==> config.mk <==
export PLATFORM = ihp-sg13g2
export DESIGN_NAME = rv32m_muldiv_unit
export DESIGN_NICKNAME = d
export VERILOG_FILES = /design/src/rtl/rv32m_muldiv_unit.sv
export SDC_FILE = /design/constraint.sdc
export NUM_CORES = 1
export LEC_CHECK = 0
export ABC_AREA = 1
export BUFFER_PORTS_ARGS = -buffer_cell sg13g2_buf_2
export CORE_AREA = 18 18 262 265
export CTS_CLUSTER_DIAMETER = 100
export DETAILED_ROUTE_END_ITERATION = 6
export DIE_AREA = 0 0 280 283
export GPL_TIMING_DRIVEN = 1
export HOLD_SLACK_MARGIN = 0.05
export SYNTH_ARGS = -nofsm -noshare
export SYNTH_HDL_FRONTEND = slang
export SYNTH_SLANG_ARGS = --single-unit
==> constraint.sdc <==
create_clock -name clk -period 3.5 [get_ports clk]
set_input_delay 0.175 -clock clk [delete_from_list [all_inputs] [get_ports clk]]
set_output_delay 0.175 -clock clk [all_outputs]
set_load 0.01 [all_outputs]
==> src/rtl/rv32m_muldiv_unit.sv <==
// Iterative RV32M multiply/divide unit: 32-step shift-add multiply and restoring
// divide on operand magnitudes, with sign correction in a final calc cycle.
module rv32m_muldiv_unit #(
  parameter int XLEN = 32
) (
  input  logic            clk,
  input  logic            rst,
  input  logic            start,
  input  logic [2:0]      funct3,
  input  logic [XLEN-1:0] operand_a,
  input  logic [XLEN-1:0] operand_b,
  output logic            busy,
  output logic            done,
  output logic [XLEN-1:0] result
);

  typedef enum logic [1:0] {IDLE, CALC, DONE} state_t;

  state_t            state;
  logic [5:0]        cnt;
  logic [2:0]        op;
  logic [XLEN-1:0]   mb;
  logic [2*XLEN-1:0] acc;
  logic              neg_q;
  logic              neg_r;

  function automatic logic [XLEN-1:0] mag(input logic [XLEN-1:0] v, input logic sgn);
    return (sgn && v[XLEN-1]) ? -v : v;
  endfunction

  function automatic logic [XLEN-1:0] cond_neg32(input logic [XLEN-1:0] v, input logic n);
    return n ? -v : v;
  endfunction

  function automatic logic [2*XLEN-1:0] cond_neg64(input logic [2*XLEN-1:0] v, input logic n);
    return n ? -v : v;
  endfunction

  // Request decode, evaluated against the live inputs while IDLE
  logic            is_div;
  logic            a_sgn;
  logic            b_sgn;
  logic            a_neg;
  logic            b_neg;
  logic            div_zero;
  logic            div_ovf;
  logic [XLEN-1:0] special_res;

  always_comb begin
    is_div      = funct3[2];
    a_sgn       = is_div ? ~funct3[0] : (funct3[1:0] != 2'b11);
    b_sgn       = is_div ? ~funct3[0] : ~funct3[1];
    a_neg       = a_sgn & operand_a[XLEN-1];
    b_neg       = b_sgn & operand_b[XLEN-1];
    div_zero    = is_div && (operand_b == '0);
    div_ovf     = is_div && !funct3[0] && (operand_a == {1'b1, {(XLEN-1){1'b0}}}) && (&operand_b);
    special_res = '0;
    if (div_zero)
      special_res = funct3[1] ? operand_a : '1;
    else if (div_ovf)
      special_res = funct3[1] ? '0 : operand_a;
  end

  // One iteration step: multiply adds the multiplicand into the upper half then shifts
  // right; divide shifts the next dividend bit into the partial remainder and trial-subtracts.
  logic [XLEN:0]     mul_sum;
  logic [2*XLEN-1:0] mul_next;
  logic [XLEN:0]     div_sh;
  logic [XLEN+1:0]   div_diff;
  logic              div_ge;
  logic [2*XLEN-1:0] div_next;
  logic [2*XLEN-1:0] mul_prod;
  logic [XLEN-1:0]   fin;

  always_comb begin
    mul_sum  = {1'b0, acc[2*XLEN-1:XLEN]} + {1'b0, (acc[0] ? mb : {XLEN{1'b0}})};
    mul_next = {mul_sum, acc[XLEN-1:1]};
    div_sh   = {acc[2*XLEN-1:XLEN], acc[XLEN-1]};
    div_diff = {1'b0, div_sh} - {2'b00, mb};
    div_ge   = ~div_diff[XLEN+1];
    div_next = {(div_ge ? div_diff[XLEN-1:0] : div_sh[XLEN-1:0]), acc[XLEN-2:0], div_ge};
    mul_prod = cond_neg64(acc, neg_q);
    fin      = '0;
    if (op[2])
      fin = op[1] ? cond_neg32(acc[2*XLEN-1:XLEN], neg_r) : cond_neg32(acc[XLEN-1:0], neg_q);
    else
      fin = (op[1:0] == 2'b00) ? mul_prod[XLEN-1:0] : mul_prod[2*XLEN-1:XLEN];
  end

  assign busy = (state != IDLE);

  always_ff @(posedge clk or negedge rst) begin
    if (!rst) begin
      state  <= IDLE;
      cnt    <= '0;
      op     <= '0;
      mb     <= '0;
      acc    <= '0;
      neg_q  <= 1'b0;
      neg_r  <= 1'b0;
      done   <= 1'b0;
      result <= '0;
    end else begin
      case (state)
        IDLE: begin
          if (start) begin
            op    <= funct3;
            neg_q <= a_neg ^ b_neg;
            neg_r <= a_neg;
            mb    <= mag(operand_b, b_sgn);
            acc   <= {{XLEN{1'b0}}, mag(operand_a, a_sgn)};
            cnt   <= '0;
            if (div_zero || div_ovf) begin
              result <= special_res;
              done   <= 1'b1;
              state  <= DONE;
            end else begin
              state <= CALC;
            end
          end
        end
        // Counts 0..31 iterate; count 32 applies sign correction and selects the result
        CALC: begin
          if (cnt == 6'(XLEN)) begin
            result <= fin;
            done   <= 1'b1;
            state  <= DONE;
          end else begin
            acc <= op[2] ? div_next : mul_next;
            cnt <= cnt + 6'd1;
          end
        end
        DONE: begin
          done  <= 1'b0;
          state <= IDLE;
        end
        default: begin
          done  <= 1'b0;
          state <= IDLE;
        end
      endcase
    end
  end

endmodule

== After elaboration in Yosys (flattened, before gate mapping) ==
Cells that the tools add are included.
W data, S select, Z words.

* Multiplexer cells: 35
* $lt $le $gt $ge: 0
* Reduce and logical (&&, ||, !) cells: 19
* Shifts and indexed selects: 0
* $add $sub $neg: 8
* Div/mod/pow operators: 0
* Eq/ne operators: 8
* Bitwise logic cells: 6
* Multipliers: 0

{| class="wikitable"
|+ Operator list
! kind !! count
|-
| $mux W32 || 16
|-
| $mux W64 || 4
|-
| $neg A32 Y32 || 4
|-
| $pmux W64 S2 || 1
|-
| $neg A64 Y64 || 1
|-
| $pmux W32 S2 || 1
|-
| $sub A33 B32 Y34 || 1
|-
| $add A32 B32 Y33 || 1
|-
| $eq A32 B32 Y1 const B || 1
|-
| $logic_not A32 Y1 || 1
|-
| $reduce_and A32 Y1 || 1
|-
| $mux W6 || 2
|-
| $pmux W6 S2 || 1
|-
| $ne A2 B2 Y1 const B || 5
|-
| $add A6 B1 Y6 const B || 1
|-
| $eq A6 B6 Y1 const B || 1
|-
| $logic_and A1 B1 Y1 || 6
|-
| $mux W2 || 3
|-
| $reduce_and A3 Y1 || 2
|-
| $mux W1 || 5
|-
| $logic_not A2 Y1 || 2
|-
| $pmux W2 S2 || 1
|-
| $reduce_and A2 Y1 || 2
|-
| $reduce_and A4 Y1 || 1
|-
| other kinds (8) || 12
|}

* Memories kept: 0
* ROM bits: 0
* Bits in latches: 0
* Register bits after elaboration: 142
* Memory bits (writable): 0

== Longest topological paths before layout ==
Gate-level depths: netlist of the first run.

* Word-level depth: 9
* Gate-level depth with buffers: 41
* Gate-level depth less buffers: 39

== Worst setup path before layout of the first run ==
OpenSTA, ideal clock, no wires.

* Path kind: input to register
* Start: input operand_a[0]
* End: register result[25]
* Cell stages on the path: 38
* Path slack: 0.471 ns
* Arrival time: 2.907 ns
* Buffers on the path: 3
* Path through: buf_8 > nor2_2 > nand3b_1 > nor2_2 > inv_2 > nor3_2 > nand3_1 > nor2_2 > inv_2 > nor3_2 > nand2_2 > nor3_2 > nand2_2 > nor2_2 > nand2_2 > nor2_2 > inv_2 > nor3_2 > [... 2 more ...] > nand2_2 > nor2_2 > inv_2 > nor2_2 > inv_2 > nor2_2 > inv_2 > nor2_2 > nand2_2 > nor3_2 > nand3_1 > nor4_2 > or3_1 > nand3_1 > buf_4 > buf_16 > nor3_2 > a21oi_1

* Longest elaborated chain between the ends: 8
* Elaborated cells between the ends (all ways): 11
* Classes of those cells: eq/ne (2); mux (5); reduce/logical (4)

{| class="wikitable"
|+ RTL lines
! item !! line !! text
|-
| start: declaration || 10 || <nowiki>input logic [XLEN-1:0] operand_a,</nowiki>
|-
| $eq A32 B32 Y1 (*) || 56 || <nowiki>div_ovf = is_div && !funct3[0] && (operand_a == {1'b1, {(XLEN-1){1'b0}}}) && (&operand_b);</nowiki>
|-
| $logic_and A1 B1 Y1 (*) (2 in series) || 56 ||
|-
| $mux W32 || 60 || <nowiki>else if (div_ovf)</nowiki>
|-
| $mux W32 || 58 || <nowiki>if (div_zero)</nowiki>
|-
| $mux W32 || 113 || <nowiki>if (div_zero || div_ovf) begin</nowiki>
|-
| $mux W32 || 106 || <nowiki>if (start) begin</nowiki>
|-
| $pmux W32 S2 || 104 || <nowiki>case (state)</nowiki>
|-
| end signal: assignment || 114 || <nowiki>result <= special_res;</nowiki>
|-
| end signal: assignment || 125 || <nowiki>result <= fin;</nowiki>
|-
| end: declaration || 14 || <nowiki>output logic [XLEN-1:0] result</nowiki>
|}

Mark *: on every way between the ends. The rest lies on a longest branch, timed or not. The select of a mux whose other input is x is not followed.
A chain may end at the register's enable or synchronous reset.

== Final worst setup path of the first run ==
* Start: register acc[0]
* End: register acc[33]

* Longest elaborated chain between the ends: 5

{| class="wikitable"
|+ RTL lines
! item !! line !! text
|-
| start: declaration || 23 || <nowiki>logic [2*XLEN-1:0] acc;</nowiki>
|-
| start signal: assignment || 111 || <nowiki>acc <= {{XLEN{1'b0}}, mag(operand_a, a_sgn)};</nowiki>
|-
| start signal: assignment || 129 || <nowiki>acc <= op[2] ? div_next : mul_next;</nowiki>
|-
| $mux W32 || 76 || <nowiki>mul_sum = {1'b0, acc[2*XLEN-1:XLEN]} + {1'b0, (acc[0] ? mb : {XLEN{1'b0}})};</nowiki>
|-
| $add A32 B32 Y33 || 76 ||
|-
| $mux W64 || 129 ||
|-
| $mux W64 || 124 || <nowiki>if (cnt == 6'(XLEN)) begin</nowiki>
|-
| $pmux W64 S2 || 104 ||
|}

No other way between the ends. The select of a mux whose other input is x is not followed.

==> summary.txt, run 1 <==
Global routing
  – GR Util All Layers: 10.8%
  – Largest net degree at the start of global routing: 17
  – First-pass GRT wire length: 102000 microns
  – GR Overflow Total: 0
  – Vias in the first global route: between 15000 and 20000
  – Initial antenna violation count: 0

Yosys
  – Yosys top cell by area: dfrbpq_1
  – Top cell type's share of synthesized area: between 20% and 30%
  – Synth cell count leaders: a21oi_1, o21ai_1, nand2_1
  – Yosys cell types: 37
  – Synth Instances: 2323
  – Ranking of synthesized cells by area: dfrbpq_1, a21oi_1, o21ai_1
  – Seq cells post-synth: approximately 140
  – Top FF cell, synth: dfrbpq_1
  – Syn Area/Cell: 11.2 sq um
  – Register area share after synthesis: between 20% and 30%
  – Syn_nets: 2393
  – Synthesis Warnings: 1
  – Cell Area, Synth: 26000 sq um
  – Most frequent cell after synthesis: a21oi_1

Floorplanning
  – Height of the die: 283 microns
  – Core Area: 59800 sq um
  – Number of primary I/O pins: 104
  – FP Rows: 65
  – Die width: 280 microns
  – Starting Density: a little over two fifths
  – Die area: 79200 sq um
  – Well Taps: 0

STA
  – Hold Violations, Final: 0
  – Fin crit period: around 3.6 ns
  – RSZ-0062 raised after global routing: yes
  – Clk_skew: ~0.013 ns
  – # setup viols final: 1
  – Setup ws final: -0.115 ns
  – Fmax: approximately 280 MHz
  – Worst hold slack: between 0.07 and 0.08 ns
  – Pins over their fanout limit: 1
  – Tcrit/Tclk final: 103%
  – Max-slew violations: 0
  – Slew HR: 83.7%
  – Worst Max-Slew Pin Slew: 0.410 ns

Clocking
  – CTS tree: built
  – Clock sinks: about 140
  – H-tree depth: 5
  – Clock transition at the registers of the reported paths: 0.03 ns
  – Clock buffer depth: 3
  – Clock latency on the worst-skew pair: 0.38 ns
  – Root Buffer: buf_8
  – CTS buffer count: slightly below 50

Final layout
  – Final Instance Area: around 30000 sq um
  – Non-filler cells, final: 2662
  – Fraction of final layout cells sized beyond drive strength 1: between 10% and 20%
  – Area Growth Syn to Fin: 16.9%
  – Final core occ: 50.8%
  – Diodes inserted: 0
  – Net count, final: 2720

Critical path
  – Worst path slowest cell: dfrbpq_2
  – Crit-path max cell delay: 0.21 ns
  – Crit-path most repeated cell: buf_1
  – Worst EP required: 3.75 ns
  – Max FO, Critical Path: 5
  – CP Buf/Inv Count: 37
  – Worst Path Arrival: 3.87 ns
  – Setup crit end kind: flip-flop
  – Critical path class: flip-flop to flip-flop
  – Critical Path Source Type: flip-flop
  – Worst path top cell family by delay: buffers and inverters

Power
  – Pwr/cell area: 436 nW/um^2
  – Worst VDD drop: roughly 14 mV
  – PnR Total Power: 13.2 mW
  – Leak: 1980 nW

Routing
  – Vias per cell: 6.27
  – Via count: 16700
  – Drt pass-1 iters: 5
  – Total wire length: 68100 microns
  – Drt initial violations: 1102
  – DR WL/cell: 25.6 microns
  – Drc violations: 0
  – Remaining antenna violation count: 0

Run status
  – Outcome: finished, violations left
  – Failing checks: max-fanout violations, negative setup slack

Placement
  – Dpl cells: between 2000 and 2500
  – I/O Buffers: 103
  – Area after DPL: 26900 sq um
  – Gpl congestion: 0.513
  – HPWL Detailed: 54400 microns

Worst hold path
  – Hold Crit Class: input pin to flip-flop

Job
  – Max-Cap Viols: 0
-- stage by stage --
step | setup WS [ns] | setup TNS (ns)
after detailed placement | -0.114 | -1.03
after global routing | -0.306 | -4.00
after global placement | -0.00823 | -0.0363
after floorplan | 0.471 | 0
final | -0.115 | -0.115
after CTS | 0.0153 | 0
-- worst reg2reg max path: cells and delay by family (launching register included) --
| kind | cells | stage delay, ns |
|---|---|---|
| AO/OA/AOI/OAI | 4 | 0.36 |
| XOR/XNOR | 1 | 0.11 |
| buffers and inverters | 37 | 2.71 |
| flip-flops | 1 | 0.21 |
| AND/OR/NAND/NOR | 2 | 0.11 |
-- kinds of logic (layout without fill, tap and decap cells) --
| family | Yosys count | after routing | synth area share, % |
|---|---|---|---|
| DFF | 142 | 142 | 26.8 |
| buffers and inverters | 450 | 789 | 12.6 |
| muxes | 1 | 1 | 0.0699 |
| AOI/OAI and AO/OA | 714 | 714 | 25.8 |
| and+or+nand+nor | 935 | 935 | 30.1 |
| xor gates and xnor gates | 81 | 81 | 4.53 |
-- registers in the layout, indices dropped and copies added (netlist names) --
name	count
acc	64
cnt	6
done	1
mb	32
neg_q	1
neg_r	1
op	3
result	32
state	2
-- final cells by class --
cell class	instances	area, sq um
Clock inverter	14	76.2
Timing Repair Buffer	466	4280
Inverter	260	1530
Sequential cell	142	6970
Clock buffer	49	1500
Fill cell	3724	29400
Multi-Input combinational cell	1731	16000
-- timing repair --
item | CTS | global route
setup endpoints to repair | 0 | 65
hold buffers | 37 | 2
hold endpoints to repair | 37 | 2
setup buffers | 0 | 96
gates resized for setup | 0 | 115
-- cells in the final DEF (no fill, tap or decap), types with 9 or more instances in the layout --
cell	netlist	final
xor2_1	15	15
nor3_2	12	14
dlygate4sd3_1	0	38
nand3b_1	16	16
inv_2	13	14
nor2_1	251	244
nand3_1	118	118
nor2_2	20	27
a21o_1	9	9
buf_8	14	46
a22oi_1	70	70
buf_16	2	18
buf_1	154	290
nor2b_1	24	24
a21oi_1	328	308
nand2_1	291	259
dfrbpq_1	142	137
nand2_2	23	55
xnor2_1	66	66
nand4_1	15	15
nor3_1	70	68
o21ai_1	293	293
buf_2	9	116
inv_1	240	251
a21oi_2	10	30
nand2b_1	75	73
-- per-layer routing --
metal   track usage [%]  vias up  routed length, microns
Metal4            0.568        2                    4270
Metal5                0        -                      10
Metal2             24.3     7630                   31700
Metal3             18.7      607                   32100
Metal1                -     8465                       -
-- final timing paths --
| path | startpoint | endpoint | slack [ns] | cells after the start |
|---|---|---|---|---|
| max | acc[0] | acc[33] | -0.12 | 44 |
| min | operand_a[5] | acc[5] | 0.07 | 3 |
| max reg2reg | acc[0] | acc[33] | -0.12 | 44 |
| min reg2reg | result[21] | result[21] | 0.29 | 2 |
| max in group asynchronous | rst | acc[34] | 2.56 | 4 |
| min in group asynchronous | rst | state[1] | 0.15 | 1 |
-- power by group --
part	switching [mW]	internal [mW]
combinational	4.77	2.70
clock	0.644	1.37
sequential	0.501	3.26
Note: power is estimated with default switching activity, not from simulation.
==> inputs of run 2 (changes only) <==
--- a/config.mk
+++ b/config.mk
@@ -7,12 +7,15 @@
 export LEC_CHECK = 0
 export ABC_AREA = 1
 export BUFFER_PORTS_ARGS = -buffer_cell sg13g2_buf_2
+export CELL_PAD_IN_SITES_DETAIL_PLACEMENT = 1
+export CELL_PAD_IN_SITES_GLOBAL_PLACEMENT = 1
 export CORE_AREA = 18 18 262 265
 export CTS_CLUSTER_DIAMETER = 100
 export DETAILED_ROUTE_END_ITERATION = 6
 export DIE_AREA = 0 0 280 283
 export GPL_TIMING_DRIVEN = 1
 export HOLD_SLACK_MARGIN = 0.05
+export PLACE_DENSITY_LB_ADDON = 0.1
 export SYNTH_ARGS = -nofsm -noshare
 export SYNTH_HDL_FRONTEND = slang
 export SYNTH_SLANG_ARGS = --single-unit
==> summary.txt, run 2 (synthesis results as in run 1) <==
Routing
  – Via count: 17800
  – Remaining antenna violation count: 0
  – Drc violations: 0
  – Vias per cell: 6.30
  – Drt pass-1 iters: 5
  – WL Metal4: 4000 microns
  – Drt initial violations: 1185
  – WL Metal2: 43000 microns
  – Metal3 WL: 36300 microns
  – DR WL/cell: 29.5 microns
  – Total wire length: 83300 microns

Floorplanning
  – Core Area: 59800 sq um
  – Well Taps: 0
  – Height of the die: 283 microns
  – Starting Density: between 40% and 50%
  – Number of primary I/O pins: about 100
  – Die area: just under 80000 sq um
  – Die width: around 280 microns
  – FP Rows: 65

Clocking
  – Clock sinks: 142
  – Clock transition at the registers of the reported paths: 0.03 ns
  – CTS buffer count: just under 50
  – Clock latency on the worst-skew pair: 0.38 ns
  – Clock buffer depth: 3
  – Root Buffer: buf_8
  – CTS tree: built
  – H-tree depth: 5

STA
  – Setup ws final: -0.0725 ns
  – Max-slew violations: 0
  – Hold Violations, Final: 0
  – Fmax: 280 MHz
  – RSZ-0062 raised after global routing: yes
  – Fin crit period: between 3 and 4 ns
  – Clk_skew: around 0.015 ns
  – Tcrit/Tclk final: 102%
  – Slew HR: 74.8%
  – # setup viols final: 6
  – Pins over their fanout limit: 1
  – Worst Max-Slew Pin Slew: 0.633 ns

Worst hold path
  – Hold path startpoint: operand_b[11]
  – Hold Crit Class: input pin to flip-flop

Global routing
  – First-pass GRT wire length: 121000 microns
  – Largest net degree at the start of global routing: 17
  – Initial antenna violation count: 0
  – GR Util All Layers: 13.0%
  – Vias in the first global route: 17600
  – GR Overflow Total: 0

Power
  – Power share of the combinational group: 60.6%
  – Clock group share of total power: 13.9%
  – Int Power: 8.07 mW
  – Power share of the sequential group: 25.6%
  – Sw Share: a little under half
  – Pwr/cell area: 453 nW/um^2
  – Worst VDD drop: 15.1 mV
  – PnR Total Power: between 10 and 15 mW
  – Net Sw Power: 6.72 mW
  – Leak: 1580 nW

Critical path
  – Worst path slowest cell: a221oi_1
  – Worst Path Arrival: around 3.8 ns
  – Critical path class: flip-flop to flip-flop
  – Worst r2r src: acc[0]
  – Setup crit end kind: flip-flop
  – Worst Setup SP: acc[0]
  – Critical Path Source Type: flip-flop
  – Crit-path most repeated cell: buf_1
  – Max FO, Critical Path: 2
  – Worst EP required: 3.75 ns
  – Crit-path max cell delay: approximately 0.26 ns

Run status
  – Failing checks: max-fanout violations, negative setup slack
  – Outcome: finished, violations left

Final layout
  – Final core occ: 54.6%
  – Area Growth Syn to Fin: 25.7%
  – Diodes inserted: 0
  – Reg with most FFs: acc
  – Most frequent cells in the layout: buf_1, o21ai_1, a21oi_1, inv_1, nor2_1
  – Fraction of final layout cells sized beyond drive strength 1: approximately 16%
  – Biggest regs: acc x64, mb x32, result x32
  – Net count, final: just under 3000
  – Max reg flops: 64
  – Fill cell count: 4570
  – Commonest non-fill, non-tap cell in the layout: buf_1

Placement
  – I/O Buffers: 103
  – Gpl congestion: 0.500
  – HPWL Detailed: 62700 microns

Job
  – Max-Cap Viols: 0
[run 2: per-layer routing]
layer / track usage (%) / share of wire (%) / vias up
Metal3: 21.1 / 44 / 513
Metal4: 0.691 / 4.8 / 4
Metal2: 31.1 / 52 / 8498
Metal5: 0 / 0.066 / -
Metal1: - / - / 8796
[run 2: repair_timing]
action,4_1_cts,5_1_grt
resized for setup,11,229
setup buffers,67,125
setup endpoints to repair,6,66
hold buffers,41,2
pin swaps,8,115
endpoints found under the hold margin,41,4
[run 2: critical path: cells and delay by family (launching register included)]
family	cells	cell delay (ns)
AOI/OAI and AO/OA	3	0.38
DFF	1	0.20
and+or+nand+nor	19	1.83
buffers and inverters	15	1.02
[run 2: through the flow]
step	hold slack [ns]	std cells	area [sq um]	worst slack [ns]	setup TNS, ns
3_5_place_dp	0.284	2543	27600	-0.177	-4.30
5_1_grt	0.0597	2827	32600	-0.329	-12.87
4_1_cts	0.0510	2714	30400	0.000945	0
6_report	0.0795	2827	32600	-0.0725	-0.154
3_3_place_gp	0.279	2543	27600	0.0126	0
2_1_floorplan	0.257	2323	26000	0.471	0
[run 2: power by group through the flow]
| stage | Sequential, mW | Clock, mW | Combinational [mW] |
|---|---|---|---|
| 3_5_place_dp | 3.77 | 0 | 7.49 |
| 4_1_cts | 3.76 | 2.04 | 7.71 |
| 2_1_floorplan | 3.44 | 0 | 5.40 |
| 6_report | 3.78 | 2.05 | 8.96 |
| 3_3_place_gp | 3.75 | 0 | 7.26 |
| 5_1_grt | 3.85 | 2.14 | 9.84 |
[run 2: area by class of cell]
class | count | area [sq um] | share of cell area (%)
inverter | 260 | 1540 | 4.71
clock inverter | 14 | 76.2 | 0.233
clock buffer | 49 | 1500 | 4.61
sequential | 142 | 6970 | 21.3
multi-input combinational | 1731 | 16300 | 49.9
timing repair buffer | 631 | 6260 | 19.2
[run 2: path summary, 6_finish.rpt]
path | to | slack [ns] | depth (start not counted)
hold reg to reg | result[10] | 0.29 | 2
setup reg to reg | result[25] | -0.07 | 37
min in group asynchronous | acc[56] | 0.42 | 2
hold / removal | mb[11] | 0.08 | 3
max in group asynchronous | acc[15] | 2.04 | 6
setup / recovery | result[25] | -0.07 | 37
==> inputs of run 3 (changes only) <==
==> config.mk (replaced) <==
export PLATFORM = ihp-sg13g2
export DESIGN_NAME = rv32m_muldiv_unit
export DESIGN_NICKNAME = d
export VERILOG_FILES = /design/src/rtl/rv32m_muldiv_unit.sv
export SDC_FILE = /design/constraint.sdc
export NUM_CORES = 1
export LEC_CHECK = 0
export BUFFER_PORTS_ARGS = -buffer_cell sg13g2_buf_2
export CORE_AREA = 18 18 273 276
export CTS_CLUSTER_DIAMETER = 100
export DETAILED_ROUTE_END_ITERATION = 6
export DIE_AREA = 0 0 291 294
export GPL_TIMING_DRIVEN = 1
export HOLD_SLACK_MARGIN = 0.05
export SKIP_CTS_REPAIR_TIMING = 1
export SYNTH_ARGS = -nofsm -noshare
export SYNTH_HDL_FRONTEND = slang
export SYNTH_SLANG_ARGS = --single-unit
==> summary.txt, run 3 <==
Run status
  – Outcome: finished, violations left
  – Failing checks: max-fanout violations

Final layout
  – Fraction of final layout cells sized beyond drive strength 1: 7.06%
  – Max reg flops: 64
  – Final core occ: 46.1%
  – Area Growth Syn to Fin: 6.65%
  – Reg with most FFs: acc
  – Diodes inserted: 0
  – Final Instance Area: 30200 sq um
  – Most frequent cells in the layout: o21ai_1, nand2_1, buf_1, xnor2_1, nor2_1
  – Biggest regs: acc x64, mb x32, result x32
  – Commonest non-fill, non-tap cell in the layout: o21ai_1
  – Net count, final: 2524

Routing
  – Total wire length: approximately 76000 microns
  – Drt initial violations: 1505
  – Via count: 17100
  – Vias per cell: between 6 and 7
  – Drc violations: 0
  – Drt pass-1 iters: 5
  – Remaining antenna violation count: 0
  – DR WL/cell: around 30 microns

Global routing
  – GR Overflow Total: 0
  – GR Util All Layers: between 10% and 20%
  – Largest net degree at the start of global routing: 17
  – Vias in the first global route: 16200
  – First-pass GRT wire length: 114000 microns
  – Initial antenna violation count: 0

Clocking
  – Clock sinks: 142
  – Clock latency on the worst-skew pair: 0.39 ns
  – CTS tree: built
  – Clock transition at the registers of the reported paths: 0.03 ns
  – CTS buffer count: 49
  – Root Buffer: buf_8
  – H-tree depth: 5
  – Clock buffer depth: 3

Floorplanning
  – Starting Density: 43.2%
  – FP Rows: 68
  – Well Taps: 0
  – Number of primary I/O pins: between 100 and 150
  – Height of the die: 294 microns
  – Die area: about 86000 sq um
  – Die width: 291 microns
  – Core Area: 65400 sq um

STA
  – # setup viols final: 0
  – Fmax: about 320 MHz
  – Clk_skew: approximately 0.019 ns
  – Setup TNS: 0 ns
  – Slew HR: 76.6%
  – Max-slew violations: 0
  – Worst Max-Slew Pin Slew: 0.586 ns
  – Tcrit/Tclk final: 88.1%
  – Fin crit period: between 3 and 4 ns
  – Hold Violations, Final: 0
  – Pins over their fanout limit: 1
  – RSZ-0062 raised after global routing: no

Critical path
  – Critical Path Source Type: input pin
  – Worst Path Arrival: 3.34 ns
  – Critical path class: input pin to flip-flop
  – Max FO, Critical Path: 8
  – Worst EP required: roughly 3.8 ns
  – Setup crit end kind: flip-flop

Yosys
  – Top cell type's share of synthesized area: ~25%
  – Top FF cell, synth: dfrbpq_1
  – Yosys cell types: 37
  – Synthesis Warnings: 1
  – Synth Instances: 2369
  – Yosys top cell by area: dfrbpq_1
  – Cell Area, Synth: 28300 sq um
  – Most frequent cell after synthesis: o21ai_1
  – Synth cell count leaders: o21ai_1, nand2_1, buf_1
  – Syn_nets: 2439
  – Seq cells post-synth: 142
  – Register area share after synthesis: 24.6%
  – Ranking of synthesized cells by area: dfrbpq_1, xnor2_1, o21ai_1
  – Syn Area/Cell: 11.9 sq um

Job
  – Max-Cap Viols: 0

Worst hold path
  – Hold Crit Class: input pin to flip-flop

Power
  – PnR Total Power: 14.1 mW
  – Pwr/cell area: 469 nW/um^2
  – Worst VDD drop: 12.5 mV
  – Leak: 2340 nW

Placement
  – Area after DPL: 28300 sq um
  – HPWL Detailed: 62200 microns
  – I/O Buffers: 103
  – Gpl congestion: roughly 0.53
==> run 3: changes by cell type in the layout (fill, tap and decap cells not counted), moves of 40 or more <==
cell	delta
a21oi_1	-147
a21oi_2	-47
a221oi_1	+40
buf_1	-183
inv_1	-131
nand2_1	+84
nand2_2	-99
nand3_1	-54
nor2_1	-93
xnor2_1	+137
xor2_1	+43
==> run 3: stage by stage <==
step	setup WS, ns	hold WS (ns)	cells
after floorplan	1.00	0.262	2369
after global placement	0.501	0.271	2386
after detailed placement	0.451	0.274	2386
after CTS	0.508	-0.0250	2449
after global routing	0.179	0.0512	2466
final	0.415	0.0469	2466
==> run 3: cell type report <==
| cell class | count | area (sq um) |
|---|---|---|
| clock buffers | 49 | 1500 |
| clock inverters | 14 | 76.2 |
| fillers | 4093 | 35200 |
| inverters | 106 | 584 |
| multi-input cells | 1794 | 18100 |
| flip-flops and latches | 142 | 6960 |
| repair buffers | 361 | 2970 |
==> run 3: critical path, cell delays in order <==
cell           delay [ns]
dlygate4sd3_1        0.37
buf_2                0.11
or4_1                0.24
or4_1                0.20
nor4_2               0.15
and4_1               0.29
nand4_1              0.20
or3_1                0.21
nor4_1               0.11
buf_2                0.18
a22oi_1              0.11
or2_1                0.23
and2_1               0.21
buf_1                0.18
buf_1                0.14
nor3_1               0.12
a21oi_1              0.06
o21ai_1              0.04
==> run 3: logic make-up (layout without fill, tap and decap cells) <==
kind of cell,Yosys count,after routing,synth area share [%]
xor gates and xnor gates,261,261,13.4
AOI/OAI and AO/OA,618,618,21.6
muxes,15,15,0.963
and+or+nand+nor,900,900,28.0
buffers and inverters,433,530,11.5
DFF,142,142,24.6
==> run 3: where the power goes <==
| group | switching (mW) | internal, mW | total (mW) |
|---|---|---|---|
| clock | 0.665 | 1.37 | 2.04 |
| combinational | 4.96 | 3.11 | 8.07 |
| sequential | 0.670 | 3.37 | 4.04 |
==> run 3: worst paths after layout <==
kind                          startpoint    endpoint  slack [ns]  cells past startpoint
min in group asynchronous            rst     acc[23]        0.14                      1
max in group asynchronous            rst       mb[2]        2.42                      5
max                         operand_b[0]  result[23]        0.41                     18
min reg2reg                       mb[11]      mb[11]        0.28                      2
min                        operand_b[23]      mb[23]        0.05                      3
max reg2reg                        mb[0]     acc[33]        0.42                     15
==> run 3: metal layers <==
layer	vias up	track usage, %	routed length, microns
Metal1	8239	-	-
Metal2	8000	27.7	36100
Metal3	822	18.7	34200
Metal4	20	0.442	5730
Metal5	-	0	171
